===== src/rtl/multicycle_control_fsm_if.sv =====
// Control bus between the multicycle datapath and its control FSM.
// The datapath side is master (supplies Opcode), the FSM is slave.
interface multicycle_control_fsm_if #(
  parameter int CNT_W = 32
);
  logic [5:0]       Opcode;
  logic [2:0]       ALUOp;
  logic             ALUSrcA;
  logic [1:0]       ALUSrcB;
  logic [1:0]       PCSource;
  logic             IRWrite;
  logic             PCWrite;
  logic             PCWriteCond;
  logic             MemWrite;
  logic             RegWrite;
  logic             MemToReg;
  logic [3:0]       state_out;
  logic             halted;
  logic [CNT_W-1:0] instr_count;

  modport master (
    output Opcode,
    input  ALUOp, ALUSrcA, ALUSrcB, PCSource,
    input  IRWrite, PCWrite, PCWriteCond,
    input  MemWrite, RegWrite, MemToReg,
    input  state_out, halted, instr_count
  );

  modport slave (
    input  Opcode,
    output ALUOp, ALUSrcA, ALUSrcB, PCSource,
    output IRWrite, PCWrite, PCWriteCond,
    output MemWrite, RegWrite, MemToReg,
    output state_out, halted, instr_count
  );
endinterface


===== src/rtl/multicycle_control_fsm.sv =====
// Moore control FSM for the multicycle CPU: one state per clock,
// retired-instruction counter, halt on HALT or illegal opcode.
module multicycle_control_fsm #(
  parameter int CNT_W        = 32,
  parameter bit ILLEGAL_HALT = 1'b1
) (
  input  logic clk,
  input  logic reset,
  multicycle_control_fsm_if.slave bus
);

  typedef enum logic [3:0] {
    S_START  = 4'd0,
    S_FETCH  = 4'd1,
    S_DECODE = 4'd2,
    S_MEMADR = 4'd3,
    S_MEMRD  = 4'd4,
    S_MEMWB  = 4'd5,
    S_MEMWR  = 4'd6,
    S_EXR    = 4'd7,
    S_RWB    = 4'd8,
    S_EXI    = 4'd9,
    S_IWB    = 4'd10,
    S_BRANCH = 4'd11,
    S_JUMP   = 4'd12,
    S_HALT   = 4'd13
  } state_t;

  typedef enum logic [2:0] {
    K_R, K_I, K_LW, K_SW,
    K_BNE, K_J, K_HALT, K_ILL
  } kind_t;

  state_t           state_q;
  state_t           state_d;
  kind_t            kind;
  logic [CNT_W-1:0] cnt_q;
  logic             retire;

  // Exact-match case: X/Z opcodes fall through to illegal.
  always_comb begin
    kind = K_ILL;
    case (bus.Opcode)
      6'b000000, 6'b000001, 6'b000010,
      6'b000011, 6'b000100, 6'b000101: kind = K_R;
      6'b001000, 6'b001001, 6'b001010,
      6'b001011, 6'b001100, 6'b001101: kind = K_I;
      6'b100011: kind = K_LW;
      6'b101011: kind = K_SW;
      6'b010001: kind = K_BNE;
      6'b010000: kind = K_J;
      6'b111111: kind = K_HALT;
      default:   kind = K_ILL;
    endcase
  end

  always_ff @(posedge clk or negedge reset) begin
    if (!reset) begin
      state_q <= S_START;
    end else begin
      state_q <= state_d;
    end
  end

  always_comb begin
    state_d = state_q;
    unique case (state_q)
      S_START:  state_d = S_FETCH;
      S_FETCH:  state_d = S_DECODE;
      S_DECODE: begin
        case (kind)
          K_LW, K_SW: state_d = S_MEMADR;
          K_R:        state_d = S_EXR;
          K_I:        state_d = S_EXI;
          K_BNE:      state_d = S_BRANCH;
          K_J:        state_d = S_JUMP;
          K_HALT:     state_d = S_HALT;
          default:    state_d = ILLEGAL_HALT ? S_HALT : S_FETCH;
        endcase
      end
      S_MEMADR: state_d = (kind == K_LW) ? S_MEMRD : S_MEMWR;
      S_MEMRD:  state_d = S_MEMWB;
      S_EXR:    state_d = S_RWB;
      S_EXI:    state_d = S_IWB;
      S_MEMWB, S_MEMWR, S_RWB,
      S_IWB, S_BRANCH, S_JUMP: state_d = S_FETCH;
      S_HALT:   state_d = S_HALT;
      default:  state_d = S_START;
    endcase
  end

  always_comb begin
    bus.ALUOp       = 3'b000;
    bus.ALUSrcA     = 1'b0;
    bus.ALUSrcB     = 2'b00;
    bus.PCSource    = 2'b00;
    bus.IRWrite     = 1'b0;
    bus.PCWrite     = 1'b0;
    bus.PCWriteCond = 1'b0;
    bus.MemWrite    = 1'b0;
    bus.RegWrite    = 1'b0;
    bus.MemToReg    = 1'b0;
    bus.halted      = 1'b0;
    unique case (state_q)
      S_FETCH: begin
        bus.IRWrite = 1'b1;
        bus.PCWrite = 1'b1;
        bus.ALUSrcB = 2'b01;
      end
      S_MEMADR, S_MEMRD: begin
        bus.ALUSrcA = 1'b1;
        bus.ALUSrcB = 2'b10;
      end
      S_MEMWB: begin
        bus.MemToReg = 1'b1;
        bus.RegWrite = 1'b1;
      end
      S_MEMWR: begin
        bus.ALUSrcA  = 1'b1;
        bus.MemWrite = 1'b1;
      end
      S_EXR, S_RWB: begin
        bus.ALUSrcA  = 1'b1;
        bus.ALUOp    = bus.Opcode[2:0];
        bus.RegWrite = (state_q == S_RWB);
      end
      S_EXI, S_IWB: begin
        bus.ALUSrcA  = 1'b1;
        bus.ALUSrcB  = 2'b10;
        bus.ALUOp    = bus.Opcode[2:0];
        bus.RegWrite = (state_q == S_IWB);
      end
      S_BRANCH: begin
        bus.ALUSrcA     = 1'b1;
        bus.ALUOp       = 3'b001;
        bus.PCWriteCond = 1'b1;
        bus.PCSource    = 2'b01;
      end
      S_JUMP: begin
        bus.PCWrite  = 1'b1;
        bus.PCSource = 2'b10;
      end
      S_HALT:  bus.halted = 1'b1;
      default: ;
    endcase
  end

  // Every final state of an instruction retires it on the way to FETCH.
  assign retire = (state_q == S_MEMWB)  || (state_q == S_MEMWR) ||
                  (state_q == S_RWB)    || (state_q == S_IWB)   ||
                  (state_q == S_BRANCH) || (state_q == S_JUMP);

  always_ff @(posedge clk or negedge reset) begin
    if (!reset) begin
      cnt_q <= '0;
    end else if (retire) begin
      cnt_q <= cnt_q + 1'b1;
    end
  end

  assign bus.state_out   = state_q;
  assign bus.instr_count = cnt_q;

endmodule


===== src/flat_wrapper.sv =====
// flat-port wrapper written by rule: the top's interface ports become plain ports
module multicycle_control_fsm_flat 
#(
  parameter int CNT_W        = 32,
  parameter bit ILLEGAL_HALT = 1'b1
)
  (clk, reset, bus_Opcode, bus_ALUOp, bus_ALUSrcA, bus_ALUSrcB, bus_PCSource, bus_IRWrite, bus_PCWrite, bus_PCWriteCond, bus_MemWrite, bus_RegWrite, bus_MemToReg, bus_state_out, bus_halted, bus_instr_count);
  multicycle_control_fsm_if #(.CNT_W(CNT_W)) bus_i ();
  input  logic clk;
  input  logic reset;
  input wire logic [$bits(bus_i.Opcode)-1:0] bus_Opcode;
  output wire logic [$bits(bus_i.ALUOp)-1:0] bus_ALUOp;
  output wire logic [$bits(bus_i.ALUSrcA)-1:0] bus_ALUSrcA;
  output wire logic [$bits(bus_i.ALUSrcB)-1:0] bus_ALUSrcB;
  output wire logic [$bits(bus_i.PCSource)-1:0] bus_PCSource;
  output wire logic [$bits(bus_i.IRWrite)-1:0] bus_IRWrite;
  output wire logic [$bits(bus_i.PCWrite)-1:0] bus_PCWrite;
  output wire logic [$bits(bus_i.PCWriteCond)-1:0] bus_PCWriteCond;
  output wire logic [$bits(bus_i.MemWrite)-1:0] bus_MemWrite;
  output wire logic [$bits(bus_i.RegWrite)-1:0] bus_RegWrite;
  output wire logic [$bits(bus_i.MemToReg)-1:0] bus_MemToReg;
  output wire logic [$bits(bus_i.state_out)-1:0] bus_state_out;
  output wire logic [$bits(bus_i.halted)-1:0] bus_halted;
  output wire logic [$bits(bus_i.instr_count)-1:0] bus_instr_count;
  assign bus_i.Opcode = bus_Opcode;
  assign bus_ALUOp = bus_i.ALUOp;
  assign bus_ALUSrcA = bus_i.ALUSrcA;
  assign bus_ALUSrcB = bus_i.ALUSrcB;
  assign bus_PCSource = bus_i.PCSource;
  assign bus_IRWrite = bus_i.IRWrite;
  assign bus_PCWrite = bus_i.PCWrite;
  assign bus_PCWriteCond = bus_i.PCWriteCond;
  assign bus_MemWrite = bus_i.MemWrite;
  assign bus_RegWrite = bus_i.RegWrite;
  assign bus_MemToReg = bus_i.MemToReg;
  assign bus_state_out = bus_i.state_out;
  assign bus_halted = bus_i.halted;
  assign bus_instr_count = bus_i.instr_count;
  multicycle_control_fsm #(.CNT_W(CNT_W), .ILLEGAL_HALT(ILLEGAL_HALT)) u_core (.clk(clk), .reset(reset), .bus(bus_i));
endmodule

===== config.mk =====
export PLATFORM = asap7
export DESIGN_NAME = multicycle_control_fsm_flat
export DESIGN_NICKNAME = d
export VERILOG_FILES = /design/src/rtl/multicycle_control_fsm_if.sv /design/src/rtl/multicycle_control_fsm.sv /design/src/flat_wrapper.sv
export SDC_FILE = /design/constraint.sdc
export NUM_CORES = 1
export LEC_CHECK = 0
export BUFFER_PORTS_ARGS = -buffer_cell BUFx2_ASAP7_75t_R
export CAP_MARGIN = 0
export CELL_PAD_IN_SITES_DETAIL_PLACEMENT = 0
export CELL_PAD_IN_SITES_GLOBAL_PLACEMENT = 2
export CORE_ASPECT_RATIO = 1.4
export CORE_MARGIN = 1
export CORE_UTILIZATION = 32
export CORNER = BC
export DETAILED_ROUTE_END_ITERATION = 7
export PLACE_DENSITY_LB_ADDON = 0.05
export SETUP_SLACK_MARGIN = 5.0
export SLEW_MARGIN = 5
export SYNTH_ARGS = -nofsm -noshare
export SYNTH_HDL_FRONTEND = slang
export SYNTH_SLANG_ARGS = --single-unit

===== constraint.sdc =====
# times in ps, capacitances in fF
create_clock -name clk -period 210 [get_ports clk]
set_input_delay 10.5 -clock clk [delete_from_list [all_inputs] [get_ports clk]]
set_output_delay 10.5 -clock clk [all_outputs]
set_load 3 [all_outputs]

==> results of run 1 <==
[worst min-delay path by stage]
| stage | startpoint | to | slack, ps | cells after the start |
|---|---|---|---|---|
| after global placement | reset | u_core.bus.instr_count[21] | 36 | 1 |
| after CTS | reset | u_core.bus.instr_count[21] | 2 | 2 |
| after floorplan | reset | u_core.bus.instr_count[0] | -6 | 0 |
| after detailed placement | reset | u_core.bus.instr_count[21] | 36 | 1 |
| final | reset | u_core.bus.state_out[0] | -0.01 | 2 |
| after global routing | bus_Opcode[5] | u_core.bus.state_out[3] | 2 | 4 |
[critical path: cells and delay by family, from the launching register on]
kind / cells / cell delay (ps)
AND/OR/NAND/NOR: 5 / 155
XOR/XNOR: 1 / 21
flip-flops: 1 / 44
[cell families (layout without fill, tap and decap cells)]
kind of cell	after synthesis	count (layout)	synth area share (%)
xor gates and xnor gates	30	30	15.6
DFF	36	36	44.0
buffers and inverters	51	159	8.47
AOI/OAI and AO/OA	25	25	8.65
and+or+nand+nor	76	76	23.1
other	1	36	0.141
[cell usage after synthesis, types with 2 or more instances]
cell type    count  area (µm²)
OA21x2           2       0.204
NAND2x1          6       0.525
NOR2x1           7       0.612
BUFx2            7       0.510
INVx1           39        1.71
OR2x2            3       0.262
INVx2            2       0.117
OR3x1           16        1.40
OAI21x1          4       0.467
AND3x1           4       0.350
AND2x2          13        1.14
AND4x1           2       0.204
OR5x1            9        1.05
OR4x1           16        1.63
XNOR2x2         28        4.49
DFFASRHQNx1     36        13.6
AO22x1           2       0.262
AO21x1          12        1.05
[final cells by class]
class                      instances  share of cell area (%)
multi-input combinational        131                    33.7
sequential                        36                    30.3
timing repair buffer             109                    20.9
tap                               84                    5.44
inverter                          42                    4.31
tie                               36                    3.50
clock buffer                       8                    1.85
[power breakdown]
part | total [mW] | switching [mW] | internal [mW]
clock network | 0.174 | 0.0832 | 0.0904
logic | 0.723 | 0.330 | 0.393
registers | 0.251 | 0.0325 | 0.218
[sequential cells by signal, indices dropped and copies added (netlist names)]
signal	cells
u_core.bus.instr_count	32
u_core.bus.state_out	4
[what timing repair did]
action / 4_1_cts / 5_1_grt
pin swaps: 23 / 17
endpoints found under the hold margin: 36 / 0
gates resized for setup: 30 / 3
setup buffers: 11 / 3
hold buffers: 1 / 0
endpoints found under the setup margin: 33 / 34
[layer usage]
metal	vias up	track usage (%)	wire, µm
M7	-	0	0
M6	0	0	0
M5	0	3.11	35
M4	39	1.95	34
M3	87	14.1	380
M2	1326	11.2	240
M1	967	-	-
[through the flow]
stage               setup TNS (ps)  setup slack [ps]
global route                  -394             -31.0
CTS                           -221             -24.4
global placement              -318             -22.8
floorplan                     -275             -24.4
detailed placement            -331             -24.6
finish                        -223             -24.2
==> results.txt, run 1 <==
CTS tree: built
Commonest non-fill, non-tap cell in the layout: BUFx2
Syn-to-layout area delta: 45.3%
Port Buf Inserts: 58
Antenna diode count: 0
Share of cells above drive strength 1: 49.2%
DR DRC count: 0
Slowest stage delay, CP: 44 ps
R2R Path Start: u_core.bus.instr_count[14]
Clock Sinks: 36
Mapped Avg Cell Area: 0.142 µm²
Non-filler cells, final: 446
CP Cell Sequence: OR3x1 > OR5x1 > OR4x1 > OR5x1 > OR3x1 > XNOR2x2
Die W: 10.3 µm
RD Place Congestion: 0.545
Worst slew margin: 60.2%
Mapped cell area: 31.0 µm²
Largest net degree at the start of global routing: 37
Status: complete, but fails checks
Die Height: 13.6 µm
Achievable Freq: 4270 MHz
H-Tree Depth: 2
Inst Count DP: 427
Library cells used by synthesis: 29
Global-route wire length before repair: 1110 µm
Overflow after GRT: 0
Die Area: 141 µm²
DRT antenna net count: 0
Lkg Pwr: 27.2 nW
Fin. max-slew vios: 0
Most frequent cells in the layout: 55 x BUFx2, 45 x BUFx3, 38 x INVx1
Overall power: 1.15 mW
Starting density of the core: 33.1%
Post-DP Area: 42.0 µm²
Seq/Total Area, Yosys: 44.0%
Worst setup SP type: flip-flop
Fin area: 45.0 µm²
Min cycle time layout: 234 ps
Site Rows: 42
Worst Setup End Kind: flip-flop
Worst-path clk slew: 16 ps
Reg area: 13.6 µm²
Final Cycle Share: 112%
Routed WL: 692 µm
Gr usage total: 6.27%
DR WL/cell: 1.55 µm
I/O pin total: 59
Fillcell total: 589
Hold WS: -0.0141 ps
Max-cap violations: 0
Final setup margin: -24.2 ps
Final core occ: 48.1%
Routed vias/inst: 5.42
Clock Skew: 2.47 ps
#FFs+latches synth: 36
Fin nets: 369
Cells after synthesis: 219
RSZ-0062 raised after global routing: true
Area of the multi-input gates: 15.2 µm²
R2R depth: 6
Least-Margin Pin Slew: 127 ps
Core ar.: 93.7 µm²
PwrDens: 25500 nW/µm²
Synth warnings: 1
Arrival @ worst endpoint: 262 ps
Hold Path Class: in2async
CTS Root Cell: BUFx4
CP Launch Point: u_core.bus.instr_count[14]
DR vias: 2419
Vias in the first global route: 2390
Clock Tree Buf Depth: 2
Cell at the slowest stage of the critical path: DFFASRHQNx1
Flop-to-flop setup slack: -24 ps
Drt first pass iters: 3
Failing checks: hold timing, setup timing
DP HPWL: 535 µm
Num CTS Buffers: 5
Final setup fails: 22
Worst setup path end: u_core.bus.instr_count[30]
Worst-Skew Late Latency: 41 ps
Reg2Reg Capture Point: u_core.bus.instr_count[30]
Crit path kind: reg2reg
WP data required: 238 ps
Post-synth top flop: DFFASRHQNx1
1st-iter DRT viols: 46
Final hold violation count: 1
Asr flop ratio synth: 100%
Worst ir drop on vdd: 5.77 mV
Crit-path max FO: 4
(Power assumes the default switching activity.)
==> inputs of run 2 (changes only) <==
BUFFER_PORTS_ARGS = -buffer_cell BUFx4_ASAP7_75t_R   (was -buffer_cell BUFx2_ASAP7_75t_R)
==> results.txt, run 2 (same netlist as run 1, synthesis figures left out) <==
Status: complete, but fails checks
Num CTS Buffers: 5
Reg power frac: 20.2%
Share of cells above drive strength 1: 50.3%
Clock Skew: 2.23 ps
DP HPWL: 535 µm
Starting density of the core: 33.1%
Fillcell total: 549
Die Height: 13.6 µm
Worst-path clk slew: 16 ps
Slowest stage delay, CP: 44 ps
Final setup margin: -21.6 ps
Max reg flops: 32
Final hold violation count: 0
Place WS: -22.4 ps
Reg2Reg Capture Point: u_core.bus.instr_count[31]
Gr usage total: 6.36%
Worst hold path startpoint: bus_Opcode[5]
Sw frac: 37.3%
I/O pin total: 59
Routed vias/inst: 5.51
Worst setup SP type: flip-flop
Antenna diode count: 0
Crit path kind: reg2reg
Setup TNS: -179 ps
Worst ir drop on vdd: 8.30 mV
H-Tree Depth: 2
Final setup fails: 20
Least-Margin Pin Slew: 125 ps
Inst Count DP: 428
Lkg Pwr: 30.0 nW
Clock Tree Buf Depth: 2
Min cycle time layout: 232 ps
Cell at the slowest stage of the critical path: DFFASRHQNx1
Most frequent cells in the layout: 54 x BUFx4, 51 x BUFx3, 38 x INVx1
DR WL/cell: 1.53 µm
Core ar.: 93.7 µm²
Drt first pass iters: 4
1st-iter DRT viols: 30
Fin area: 47.5 µm²
Overflow after GRT: 0
Hold EP: u_core.bus.state_out[3]
Non-filler cells, final: 456
Switching power: 461 µW
Site Rows: 42
Crit-path max FO: 3
Die Area: 141 µm²
CP Launch Point: u_core.bus.instr_count[15]
Worst-Skew Late Latency: 41 ps
Clock share of power: 15.1%
Arrival @ worst endpoint: 260 ps
M3 wire len: 375 µm
Flop-to-flop setup slack: -22 ps
RSZ-0062 raised after global routing: true
Global-route wire length before repair: 1140 µm
Largest net degree at the start of global routing: 37
DR vias: 2512
PwrDens: 26000 nW/µm²
P_int: 776 µW
Fin. max-slew vios: 0
Comb pwr share: 64.7%
Final Cycle Share: 110%
WP data required: 238 ps
Achievable Freq: 4320 MHz
CP Cell Sequence: OR3x1 > OR5x1 > OR5x1 > OR4x1 > OR4x1 > XNOR2x2
Worst Setup End Kind: flip-flop
RD Place Congestion: 0.553
Clock Sinks: 36
Vias in the first global route: 2413
Die W: 10.3 µm
Max-cap violations: 0
Post-DP Area: 43.8 µm²
Worst Hold Depth: 4
R2R Path Start: u_core.bus.instr_count[15]
Failing checks: setup timing
Sum of routed wire segments on M2: 246 µm
CTS tree: built
Routed WL: 698 µm
R2R depth: 6
DRT antenna net count: 0
Hold Path Class: in2reg
CTS Root Cell: BUFx4
Hold WS: 5.29 ps
Syn-to-layout area delta: 53.2%
DR DRC count: 0
Fin nets: 379
DR WL M4: 41 µm
Port Buf Inserts: 58
Worst slew margin: 60.9%
Commonest non-fill, non-tap cell in the layout: BUFx4
[run 2: changes by cell type in the layout (fill, tap and decap cells not counted)]
cell | before | now
AND3x1 | 3 | 4
BUFx8 | 1 | 0
AND3x4 | 1 | 0
BUFx3 | 45 | 51
BUFx4 | 5 | 54
BUFx4f | 0 | 5
BUFx12 | 0 | 1
BUFx2 | 55 | 3
INVx2 | 2 | 3
BUFx6f | 11 | 12
[run 2: routing by layer]
layer | up-vias | global-route usage [%] | part of all wire, %
M7 | - | 0 | 0
M6 | 0 | 0 | 0
M5 | 0 | 2.84 | 5.0
M4 | 37 | 1.87 | 5.9
M3 | 114 | 14.3 | 54
M2 | 1375 | 11.8 | 35
M1 | 986 | - | -
[run 2: metrics by stage]
| stage | power [mW] | util [%] |
|---|---|---|
| 4_1_cts | 1.17 | 49.4 |
| 3_5_place_dp | 0.918 | 46.7 |
| 5_1_grt | 1.29 | 50.7 |
| 3_3_place_gp | 0.920 | 46.7 |
| 6_report | 1.24 | 50.7 |
| 2_1_floorplan | 0.661 | - |
[run 2: final cells by class]
class                      instances  area (µm²)  share of cell area, %
sequential                        36        13.6                   28.7
tie                               36        1.57                   3.31
multi-input combinational        131        15.1                   31.7
clock buffer                       7       0.816                   1.72
tap                               84        2.45                   5.16
clock inverter                     1      0.0729                  0.153
inverter                          42        1.92                   4.05
timing repair buffer             119        11.9                   25.1
[run 2: worst max-delay path, delay by kind of cell, from the launching register on]
family	cells	cell delay [ps]
xor gates and xnor gates	1	21
DFF	1	44
and+or+nand+nor	5	153
[run 2: power by group through the flow]
stage / Sequential, mW / Clock, mW / Combinational, mW
global placement: 0.256 / 0 / 0.664
floorplan: 0.258 / 0 / 0.403
finish: 0.250 / 0.186 / 0.801
CTS: 0.251 / 0.191 / 0.726
detailed placement: 0.256 / 0 / 0.662
global route: 0.253 / 0.199 / 0.834
[run 2: timing repair]
action | in CTS | in global routing
gates cloned | 0 | 0
pin swaps | 20 | 16
gates resized for setup | 19 | 14
setup buffers | 11 | 13
setup endpoints to repair | 33 | 37
endpoints found under the hold margin | 36 | 0
hold buffers | 2 | 0
[run 2: worst max-delay path by stage]
stage                            endpoint  slack [ps]  depth (start not counted)
2_1_floorplan   u_core.bus.instr_count[7]         -24                          7
6_report       u_core.bus.instr_count[31]         -22                          6
3_3_place_gp   u_core.bus.instr_count[30]         -18                          6
4_1_cts        u_core.bus.instr_count[31]         -22                          6
3_5_place_dp   u_core.bus.instr_count[30]         -22                          6
5_1_grt        u_core.bus.instr_count[28]         -27                          6
==> inputs of run 3 (changes only) <==
SKIP_CTS_REPAIR_TIMING = 1   (was not set)
==> results.txt, run 3 (same netlist as run 1, synthesis figures left out) <==
WP data required: 238 ps
R2R depth: 6
Levels on crit path: 6
Vias in the first global route: 2353
Worst setup path end: u_core.bus.instr_count[31]
DRT antenna net count: 0
Worst Setup End Kind: flip-flop
Most frequent cells in the layout: 58 x BUFx4, 48 x BUFx3, 38 x INVx1
WP buf/inv: 0
Slowest stage delay, CP: 44 ps
Clock share of power: 15.4%
DR vias: 2455
Min cycle time layout: 232 ps
Fin. max-slew vios: 0
PwrDens: 25700 nW/µm²
Sum of routed wire segments on M2: 240 µm
Clock Tree Buf Depth: 2
Flop-to-flop setup slack: -22 ps
P_int: 757 µW
Die Area: 141 µm²
CTS Root Cell: BUFx4
Top sig layer: M5
Clock Sinks: 36
DR WL/cell: 1.52 µm
Share of cells above drive strength 1: 49.9%
M3 wire len: 373 µm
I/O pin total: 59
Largest net degree at the start of global routing: 37
Syn-to-layout area delta: 51.7%
Core ar.: 93.7 µm²
Final setup margin: -22.2 ps
Gr usage total: 6.18%
Final setup fails: 20
Port Buf Inserts: 58
RSZ-0062 raised after global routing: true
DP HPWL: 535 µm
Switching power: 452 µW
Sw frac: 37.4%
Final hold violation count: 0
Site Rows: 42
Commonest non-fill, non-tap cell in the layout: BUFx4
DR DRC count: 0
Overflow after GRT: 0
Cell at the slowest stage of the critical path: DFFASRHQNx1
Status: complete, but fails checks
CP Launch Point: u_core.bus.instr_count[15]
Num CTS Buffers: 5
Routed vias/inst: 5.44
Crit-path max FO: 3
Max reg flops: 32
Comb pwr share: 63.9%
RD Place Congestion: 0.553
Arrival @ worst endpoint: 261 ps
Drt first pass iters: 2
CP Cell Sequence: OR3x1 > OR5x1 > OR5x1 > OR4x1 > OR4x1 > XNOR2x2
Place WS: -22.4 ps
Die W: 10.3 µm
Starting density of the core: 33.1%
1st-iter DRT viols: 27
Clock Skew: 2.47 ps
DR WL M4: 37 µm
Hold Path Class: in2reg
Antenna diode count: 0
Worst setup SP type: flip-flop
Achievable Freq: 4310 MHz
Reg2Reg Capture Point: u_core.bus.instr_count[31]
Fin nets: 374
Max-cap violations: 0
Final Cycle Share: 111%
Worst-path clk slew: 16 ps
R2R Path Start: u_core.bus.instr_count[15]
Worst ir drop on vdd: 7.24 mV
Worst-Skew Late Latency: 41 ps
Worst slew margin: 61.0%
Crit path kind: reg2reg
Failing checks: setup timing
Overall power: 1.21 mW
H-Tree Depth: 2
Routed WL: 685 µm
Top delay family on crit path: simple AND/OR/NAND/NOR gates
Global-route wire length before repair: 1110 µm
Lkg Pwr: 29.5 nW
Die Height: 13.6 µm
Reg power frac: 20.7%
Least-Margin Pin Slew: 125 ps
CTS tree: built
-- run 3: metrics by stage --
step / TNS, ps / utilization [%] / cells / hold WS, ps / instance area (µm²)
after global placement: -231 / 46.7 / 428 / 23.8 / 43.8
after global routing: -305 / 50.2 / 451 / 4.43 / 47.0
after floorplan: -275 / - / 254 / -6.40 / 32.6
after detailed placement: -279 / 46.7 / 428 / 24.4 / 43.8
after CTS: -384 / 47.7 / 436 / -20.4 / 44.7
final: -166 / 50.2 / 451 / 5.10 / 47.0
-- run 3: layer usage --
metal	vias to the layer above	GRT usage, %
M7	-	0
M6	0	0
M5	0	2.78
M4	36	1.95
M3	98	13.8
M2	1345	11.4
M1	976	-
-- run 3: tightest hold or removal path, cell delays in order --
cell and delay, ps:
BUFx4 16, AO21x1 12, NAND2x1 5, AO22x1 14
-- run 3: worst min-delay path by stage --
stage	from	end	slack, ps	depth (start not counted)
after global placement	reset	u_core.bus.instr_count[21]	24	1
after detailed placement	reset	u_core.bus.instr_count[21]	24	1
after CTS	reset	u_core.bus.instr_count[21]	-20	1
final	bus_Opcode[5]	u_core.bus.state_out[3]	5	4
after floorplan	reset	u_core.bus.instr_count[0]	-6	0
after global routing	bus_Opcode[5]	u_core.bus.state_out[3]	4	4
-- run 3: layout make-up --
class / count / area, µm²
Clock buffer: 7 / 0.816
Clock inverter: 1 / 0.0729
Tap cell: 84 / 2.45
Multi-Input combinational cell: 131 / 15.3
Fill cell: 550 / 46.7
Timing Repair Buffer: 114 / 11.3
Sequential cell: 36 / 13.6
Tie cell: 36 / 1.57
Inverter: 42 / 1.92
-- run 3: power groups by stage --
stage | logic (mW) | registers (mW) | clock network, mW
4_1_cts | 0.664 | 0.252 | 0.191
3_5_place_dp | 0.662 | 0.256 | 0
5_1_grt | 0.807 | 0.253 | 0.199
3_3_place_gp | 0.664 | 0.256 | 0
6_report | 0.773 | 0.250 | 0.186
2_1_floorplan | 0.403 | 0.258 | 0
